`config.mk`:
```
export PLATFORM = asap7
export DESIGN_NAME = sad_min_search
export DESIGN_NICKNAME = d
export VERILOG_FILES = /design/src/rtl/sad_min_search.sv
export SDC_FILE = /design/constraint.sdc
export NUM_CORES = 1
export LEC_CHECK = 0
export ABC_CLOCK_PERIOD_IN_PS = 500
export BUFFER_PORTS_ARGS = -buffer_cell BUFx2_ASAP7_75t_R
export CAP_MARGIN = 30
export CORE_UTILIZATION = 50
export CORNER = BC
export CTS_CLUSTER_DIAMETER = 20
export CTS_CLUSTER_SIZE = 16
export DETAILED_ROUTE_END_ITERATION = 8
export GPL_TIMING_DRIVEN = 1
export PLACE_DENSITY_LB_ADDON = 0.3
export SLEW_MARGIN = 20
export SYNTH_ARGS = -nofsm -noshare
export SYNTH_HDL_FRONTEND = slang
export SYNTH_SLANG_ARGS = --single-unit
export TNS_END_PERCENT = 10
```
`constraint.sdc`:
```
# times in ps, capacitances in fF
create_clock -name clk -period 500 [get_ports clk]
set_clock_uncertainty 10 [all_clocks]
set_input_delay 100 -clock clk [delete_from_list [all_inputs] [get_ports clk]]
set_output_delay 100 -clock clk [all_outputs]
set_load 5 [all_outputs]
```
`src/rtl/sad_min_search.sv`:
```
// Block-matching motion search: streams candidate blocks, accumulates SAD in a
// two-stage pipeline and keeps the minimum SAD with its (row, column) position.
module sad_min_search #(
    parameter  int unsigned PIX_W      = 8,
    parameter  int unsigned LANES      = 4,
    parameter  int unsigned BLK_PIX    = 64,
    parameter  int unsigned SR_W       = 4,
    parameter  int unsigned POS_W      = 5,
    parameter  int unsigned EARLY_TERM = 1,
    localparam int unsigned SAD_W      = PIX_W + $clog2(BLK_PIX),
    localparam int unsigned CNT_W      = 2 * POS_W
) (
    input  logic                   clk,
    input  logic                   rst,
    input  logic                   start_i,
    input  logic                   pix_valid_i,
    input  logic [LANES*PIX_W-1:0] cur_pix_i,
    input  logic [LANES*PIX_W-1:0] ref_pix_i,
    input  logic                   search_last_i,
    output logic                   in_ready_o,
    output logic                   reject_o,
    output logic [SAD_W-1:0]       MSAD,
    output logic [POS_W-1:0]       MSAD_row,
    output logic [POS_W-1:0]       MSAD_column,
    output logic [CNT_W-1:0]       cand_cnt_o,
    output logic                   data_valid
);
    localparam int unsigned BEATS  = BLK_PIX / LANES;
    localparam int unsigned BEAT_W = (BEATS > 1) ? $clog2(BEATS) : 1;

    typedef enum logic [1:0] {IDLE, RUN, FLUSH, DONE} state_t;

    state_t              state_q, state_d;
    logic                flush_q, in_ready_q, reject_q, data_valid_q;
    logic [BEAT_W-1:0]   beat_q;
    logic [POS_W-1:0]    row_q, col_q;
    logic [PIX_W-1:0]    s1_diff_q [LANES];
    logic                s1_valid_q, s1_first_q, s1_close_q;
    logic [POS_W-1:0]    s1_row_q, s1_col_q;
    logic [SAD_W-1:0]    s2_sum_q;
    logic                s2_valid_q, s2_close_q;
    logic [POS_W-1:0]    s2_row_q, s2_col_q;
    logic [SAD_W-1:0]    msad_q;
    logic [POS_W-1:0]    mrow_q, mcol_q;
    logic [CNT_W-1:0]    cnt_q;
    logic                min_valid_q, rej_q;

    logic                accept_c, close_c, entry_c, reject_c, update_c;
    logic [PIX_W-1:0]    diff_c [LANES];
    logic [SAD_W-1:0]    lane_sum_c;

    assign accept_c = pix_valid_i && in_ready_q;
    assign close_c  = accept_c && (beat_q == BEAT_W'(BEATS - 1));
    assign entry_c  = (state_q == IDLE) && start_i;

    // State register
    always_ff @(posedge clk) begin
        if (rst) begin
            state_q <= IDLE;
        end else begin
            state_q <= state_d;
        end
    end

    // Next-state logic; FLUSH spans the two cycles the last candidate needs to compare
    always_comb begin
        state_d = state_q;
        case (state_q)
            IDLE:    if (start_i) state_d = RUN;
            RUN:     if (close_c && search_last_i) state_d = FLUSH;
            FLUSH:   if (flush_q) state_d = DONE;
            DONE:    state_d = IDLE;
            default: state_d = IDLE;
        endcase
    end

    // Per-lane absolute difference and lane sum
    always_comb begin
        lane_sum_c = '0;
        for (int l = 0; l < int'(LANES); l++) begin
            diff_c[l] = (cur_pix_i[l*PIX_W +: PIX_W] > ref_pix_i[l*PIX_W +: PIX_W])
                      ? cur_pix_i[l*PIX_W +: PIX_W] - ref_pix_i[l*PIX_W +: PIX_W]
                      : ref_pix_i[l*PIX_W +: PIX_W] - cur_pix_i[l*PIX_W +: PIX_W];
            lane_sum_c = lane_sum_c + SAD_W'(s1_diff_q[l]);
        end
    end

    // Partial sums only grow, so a rejected candidate can never win its compare
    always_comb begin
        reject_c = (EARLY_TERM != 0) && s2_valid_q && min_valid_q && !rej_q
                && (s2_sum_q > msad_q);
        update_c = s2_valid_q && s2_close_q && !rej_q && !reject_c
                && (!min_valid_q || (s2_sum_q < msad_q));
    end

    always_ff @(posedge clk) begin
        if (rst) begin
            flush_q      <= 1'b0;
            in_ready_q   <= 1'b0;
            reject_q     <= 1'b0;
            data_valid_q <= 1'b0;
            beat_q       <= '0;
            row_q        <= '0;
            col_q        <= '0;
            for (int l = 0; l < int'(LANES); l++) s1_diff_q[l] <= '0;
            s1_valid_q   <= 1'b0;
            s1_first_q   <= 1'b0;
            s1_close_q   <= 1'b0;
            s1_row_q     <= '0;
            s1_col_q     <= '0;
            s2_sum_q     <= '0;
            s2_valid_q   <= 1'b0;
            s2_close_q   <= 1'b0;
            s2_row_q     <= '0;
            s2_col_q     <= '0;
            msad_q       <= '0;
            mrow_q       <= '0;
            mcol_q       <= '0;
            cnt_q        <= '0;
            min_valid_q  <= 1'b0;
            rej_q        <= 1'b0;
        end else begin
            flush_q      <= (state_q == FLUSH);
            in_ready_q   <= (state_d == RUN);
            reject_q     <= reject_c;
            data_valid_q <= (state_d == DONE);

            // Stage 1
            s1_valid_q <= accept_c;
            if (accept_c) begin
                for (int l = 0; l < int'(LANES); l++) s1_diff_q[l] <= diff_c[l];
                s1_first_q <= (beat_q == '0);
                s1_close_q <= close_c;
                s1_row_q   <= row_q;
                s1_col_q   <= col_q;
            end

            // Stage 2: accumulator restarts on each candidate's first beat
            s2_valid_q <= s1_valid_q;
            if (s1_valid_q) begin
                s2_sum_q   <= (s1_first_q ? '0 : s2_sum_q) + lane_sum_c;
                s2_close_q <= s1_close_q;
                s2_row_q   <= s1_row_q;
                s2_col_q   <= s1_col_q;
            end

            // Compare stage
            if (s2_valid_q && s2_close_q) begin
                rej_q <= 1'b0;
                cnt_q <= cnt_q + CNT_W'(1);
                if (update_c) begin
                    msad_q      <= s2_sum_q;
                    mrow_q      <= s2_row_q;
                    mcol_q      <= s2_col_q;
                    min_valid_q <= 1'b1;
                end
            end else if (reject_c) begin
                rej_q <= 1'b1;
            end

            // Beat and position counters
            if (accept_c) begin
                if (close_c) begin
                    beat_q <= '0;
                    if (col_q == POS_W'(SR_W - 1)) begin
                        col_q <= '0;
                        row_q <= row_q + POS_W'(1);
                    end else begin
                        col_q <= col_q + POS_W'(1);
                    end
                end else begin
                    beat_q <= beat_q + BEAT_W'(1);
                end
            end

            if (entry_c) begin
                beat_q      <= '0;
                row_q       <= '0;
                col_q       <= '0;
                s2_sum_q    <= '0;
                cnt_q       <= '0;
                min_valid_q <= 1'b0;
                rej_q       <= 1'b0;
            end
        end
    end

    assign in_ready_o  = in_ready_q;
    assign reject_o    = reject_q;
    assign MSAD        = msad_q;
    assign MSAD_row    = mrow_q;
    assign MSAD_column = mcol_q;
    assign cand_cnt_o  = cnt_q;
    assign data_valid  = data_valid_q;

endmodule

```
### Word level (Yosys, flattened, before mapping)

Memory sizes are Yosys's and may differ from the RTL's.
Index checks and enable logic that the tools add are counted.

| operators by class | value |
|---|---|
| $add $sub $neg | 16 |
| order comparisons | 6 |
| equality and inequality tests | 7 |
| multiplexer cells | 20 |
| bitwise logic cells | 4 |
| reductions and logical operators | 22 |

Operators with widths:

| kind | count |
|---|---|
| 8-bit two-way mux | 8 |
| 8-bit subtractor | 8 |
| 8-bit > comparator | 4 |
| 14-bit by 11-bit adder with 14-bit output | 1 |
| 14-bit > comparator | 1 |
| 14-bit less-than comparator | 1 |
| 14-bit two-way mux | 1 |
| 10-bit by 8-bit adder with 11-bit output | 1 |
| 1-bit logical AND | 11 |
| 10-bit by 1-bit adder with 10-bit output, second input constant | 1 |
| 5-bit by 1-bit adder with 5-bit output, second input constant | 2 |
| 9-bit by 8-bit adder with 10-bit output | 1 |
| 8-bit by 8-bit adder with 9-bit output | 1 |
| 2-bit case mux with 4 select lines | 1 |
| 2-bit == test, second input constant | 3 |
| 2-bit two-way mux | 3 |
| 5-bit by 2-bit == test with 1-bit output, second input constant | 1 |
| 1-bit two-way mux | 5 |
| 5-bit two-way mux | 1 |
| 4-bit by 1-bit adder with 4-bit output, second input constant | 1 |
| 2-bit by 1-bit == test with 1-bit output, second input constant | 2 |
| 4-bit == test, second input constant | 1 |
| 4-bit zero test | 1 |
| 4-bit two-way mux | 1 |
| other kinds (8) | 14 |

| word-level totals | value |
|---|---|
| bits in registers | 95 |
| memory bits (writable) | 32 |
| input port bits | 69 |
| logic and storage cells | 100 |
| memories | 1 |

Memory list:

| name | words | bits a word | rd ports | clocked after memory_dff | write ports | line | text |
|---|---|---|---|---|---|---|---|
| s1_diff_q | 4 | 8 | 4 | 0 | 4 | 37 | `logic [PIX_W-1:0] s1_diff_q [LANES];` |

### Depth between registers and ports, before layout

| depth | value |
|---|---|
| depth after elaboration | 7 |
| gate-level depth with buffers | 17 |

### Worst setup path before layout

No wires, ideal clock.

| timing | value |
|---|---|
| kind | register to register |
| start point | register s1_first_q |
| end point | register s2_sum_q[13] |
| setup time | 15.1 ps |
| arrival | 446.7 ps |
| path slack | 28.2 ps |
| stages on the path, launching flop included | 18 |
| buffers on the path | 2 |
| period minus slack after synthesis | 471.8 ps |
| path through | DFFHQNx1 BUFx2 BUFx2 AND2x2 FAx1 INVx1 FAx1 INVx1 FAx1 OR3x1 FAx1 MAJx2 AO221x1 AO221x1 NAND2x1 OA33x2 OR4x1 OAI21x1 |

| on the way | value |
|---|---|
| longest elaborated chain between the ends | 2 |

RTL lines:

| what | line | text |
|---|---|---|
| from (decl) | 38 | `logic s1_valid_q, s1_first_q, s1_close_q;` |
| from (signal assigned) | 132 | `s1_first_q <= (beat_q == '0);` |
| 14-bit two-way mux | 141 | `s2_sum_q <= (s1_first_q ? '0 : s2_sum_q) + lane_sum_c;` |
| 14-bit by 11-bit adder with 14-bit output | 141 |  |
| to (signal assigned) | 141 |  |
| to (decl) | 40 | `logic [SAD_W-1:0] s2_sum_q;` |

Every way passes these cells.
A chain may end at the register's enable or synchronous reset.

### Worst setup path after layout

| timing | value |
|---|---|
| start point | register s2_sum_q[1] |
| end point | register s2_sum_q[13] |

| on the way | value |
|---|---|
| longest elaborated chain between the ends | 2 |

RTL lines:

| what | line |
|---|---|
| 14-bit two-way mux | 141 |
| 14-bit by 11-bit adder with 14-bit output | 141 |

Every way passes these cells.

==> impl_metrics.json <==
{
  "num_vias": 9440,
  "grt_pass1_wl_mm": 3.97,
  "synth-seq-cells": 127,
  "synthCells": 1099,
  "yosysSeqAreaShare": 0.275,
  "vias_per_cell": 7.15,
  "core_region_area_um2": 265,
  "dieArea_um2": 338,
  "io_buffers": 105,
  "leakagePower_nw": 99.8,
  "fp-row-count": 60,
  "avgRoutedWirePerCell_um": 1.82,
  "rsz0062_at_grt": "no",
  "netlist_area_um2": 134,
  "status": "completed",
  "async_flop_share": 0,
  "gp_congestion": 0.545,
  "crit_type": "reg -> reg",
  "worstMarginPinSlew_ps": 162,
  "syn_area_per_cell_um2": 0.122,
  "endpoint_kind": "flip-flop",
  "ant_nets": 0,
  "power_mw": 1.16,
  "max_freq_mhz": 2170,
  "fill_cells": 1427,
  "drt-pass1-iter-count": 4,
  "nets": 1280,
  "finalHoldViolCount": 0,
  "grt_max_degree": 46,
  "crit_fanout": 4,
  "critPathLaunch": "s2_sum_q[1]$_SDFFE_PP0P_",
  "postCtsHoldBufs": 0,
  "cts-buffers-inserted": 17,
  "ys_dominant_reg_cell": "DFFHQNx1",
  "fin_crit_sh": 0.923,
  "grt_usage": 0.0866,
  "p_per_area_mw_per_mm2": 7780,
  "synth_top_area_cell": "DFFHQNx1",
  "root_buffer": "BUFx4",
  "grt_overflow": 0,
  "cts_setup_buffers": 0,
  "min_from": "s1_diff_q[0][3]$_SDFFCE_PN0P_",
  "setup_violations": 0,
  "post-synth-top-count-cell": "INVx1",
  "die_w_um": 18.4,
  "chipHeight_um": 18.4,
  "maxSlewViolCount": 0,
  "hold_path_class": "reg -> reg",
  "vdd_drop_max_uv": 6960,
  "start_util": 0.507,
  "cts_tree": "built",
  "diodes": 0,
  "start_kind": "flip-flop",
  "area_growth_pct": 11.2,
  "path_clk_slew_ps": 13,
  "period_needed_ps": 462,
  "layout-drive-gt1-share": 0.373,
  "synth_warnings": 1,
  "max_slew_margin": 0.493,
  "h-tree-depth": 4,
  "clock_sinks": 127,
  "cp.required_ps": 543,
  "drt_iter0_markers": 171,
  "grt_pass1_vias": 8794,
  "wirelength_mm": 2.40,
  "maxCapViolCount": 0,
  "yosysUniqueCellTypes": 46,
  "crit_arrival_ps": 505,
  "dp_hpwl_mm": 1.89,
  "synth_top_area_frac": 0.275,
  "synthTopCellsByArea": "DFFHQNx1 (28%), XNOR2x2 (6.7%), INVx1 (6.3%)",
  "post-route-util": 0.564,
  "drc": 0,
  "cts_resized": 0,
  "fin_tns_setup_ps": 0,
  "synth_fp_nets": 1191,
  "synthTopCellsByCount": "INVx1 (193), DFFHQNx1 (127), NAND2x1 (79), AO21x1 (69), OA211x2 (60)",
  "clk_path_buf_depth": 2,
  "boundaryPins": 106,
  "timing.rr.start": "s2_sum_q[1]$_SDFFE_PP0P_",
  "clk_latency_ps": 63
}
[worst paths after layout]
path / to / slack [ps] / cells after the start
worst max register to register: s2_sum_q[13]$_SDFFE_PP0P_ / 38 / 16
worst min register to register: s1_diff_q[0][3]$_SDFFCE_PN0P_ / 26 / 1
worst max-delay path: s2_sum_q[13]$_SDFFE_PP0P_ / 38 / 16
worst min-delay path: s1_diff_q[0][3]$_SDFFCE_PN0P_ / 26 / 1
[layout make-up]
cell class	count	area (µm²)	area share
well taps	120	3.50	0.0234
multi-input cells	734	85.6	0.573
clock inverters	12	2.16	0.0144
inverters	197	8.69	0.0581
flip-flops and latches	127	37.0	0.248
repair buffers	111	8.18	0.0547
clock buffers	20	4.32	0.0289
[stage by stage]
stage / cell area (µm²) / setup slack (ps) / std cells / hold slack, ps
after CTS: 150 / 41.6 / 1321 / 25.9
after floorplan: 134 / 28.2 / 1099 / 24.4
after global routing: 150 / 21.5 / 1321 / 27.0
after detailed placement: 143 / 41.2 / 1289 / 25.7
after global placement: 143 / 48.7 / 1289 / 25.3
final: 150 / 38.3 / 1321 / 26.2
[worst max-delay path, stage by stage (launching register included)]
cell,delay [ps]
DFFHQNx1,43
INVx1,15
AND2x2,20
FAx1,28
INVx1,13
FAx1,30
INVx1,13
FAx1,66
OR3x1,37
FAx1,27
MAJx2,25
AO221x1,22
AO221x1,22
NAND2x1,9
OA33x2,32
OR4x1,31
OAI21x1,7
[flip-flops by register name, indices dropped and copies added, names as in the netlist, 2 cells and up]
register,flops
s1_diff_q,32
MSAD,14
s2_sum_q,14
cand_cnt_o,10
MSAD_column,5
MSAD_row,5
col_q,5
row_q,5
s1_col_q,5
s1_row_q,5
s2_col_q,5
s2_row_q,5
beat_q,4
state_q,2
[metal layers]
layer | vias to the layer above | routed length (µm) | part of all wire | GRT usage
M1 | 3863 | - | - | -
M2 | 5126 | 998 | 0.42 | 0.202
M3 | 398 | 1150 | 0.48 | 0.172
M4 | 53 | 184 | 0.077 | 0.0248
M5 | 0 | 62 | 0.026 | 0.0241
M6 | 0 | 0 | 0 | 0
M7 | - | 0 | 0 | 0
[logic make-up (layout without fill, tap and decap cells)]
| logic type | after synthesis | count (layout) | synth area share |
|---|---|---|---|
| XOR/XNOR | 81 | 81 | 0.0967 |
| buffers and inverters | 238 | 340 | 0.0876 |
| AND/OR/NAND/NOR | 316 | 316 | 0.212 |
| AO/OA/AOI/OAI | 277 | 277 | 0.257 |
| flip-flops | 127 | 127 | 0.275 |
| adder cells (fa/ha/maj) | 60 | 60 | 0.0710 |
[report_power, final]
part | internal [mW] | switching [mW]
combinational | 0.147 | 0.149
clock | 0.265 | 0.193
sequential | 0.401 | 0.00722
[cells in the final DEF (no fill, tap or decap), types with 5 or more instances in the layout]
master / instances
BUFx10: 16
OR2x2: 22
AO32x1: 11
OAI22x1: 5
OA21x2: 21
NAND2x1: 79
AND4x1: 12
AND3x1: 52
NOR2x1: 38
AO22x1: 14
INVx1: 193
XOR2x2: 24
XNOR2x2: 56
AND2x2: 57
AOI21x1: 6
AO31x2: 7
AO21x1: 69
BUFx2: 106
OA211x2: 60
DFFHQNx1: 127
OA31x2: 6
FAx1: 23
OAI21x1: 23
OR3x1: 35
AOI211x1: 28
AO221x1: 11
OR4x1: 6
BUFx3: 6
AND5x1: 7
MAJx2: 37
Note: power is estimated with default switching activity, not from simulation.
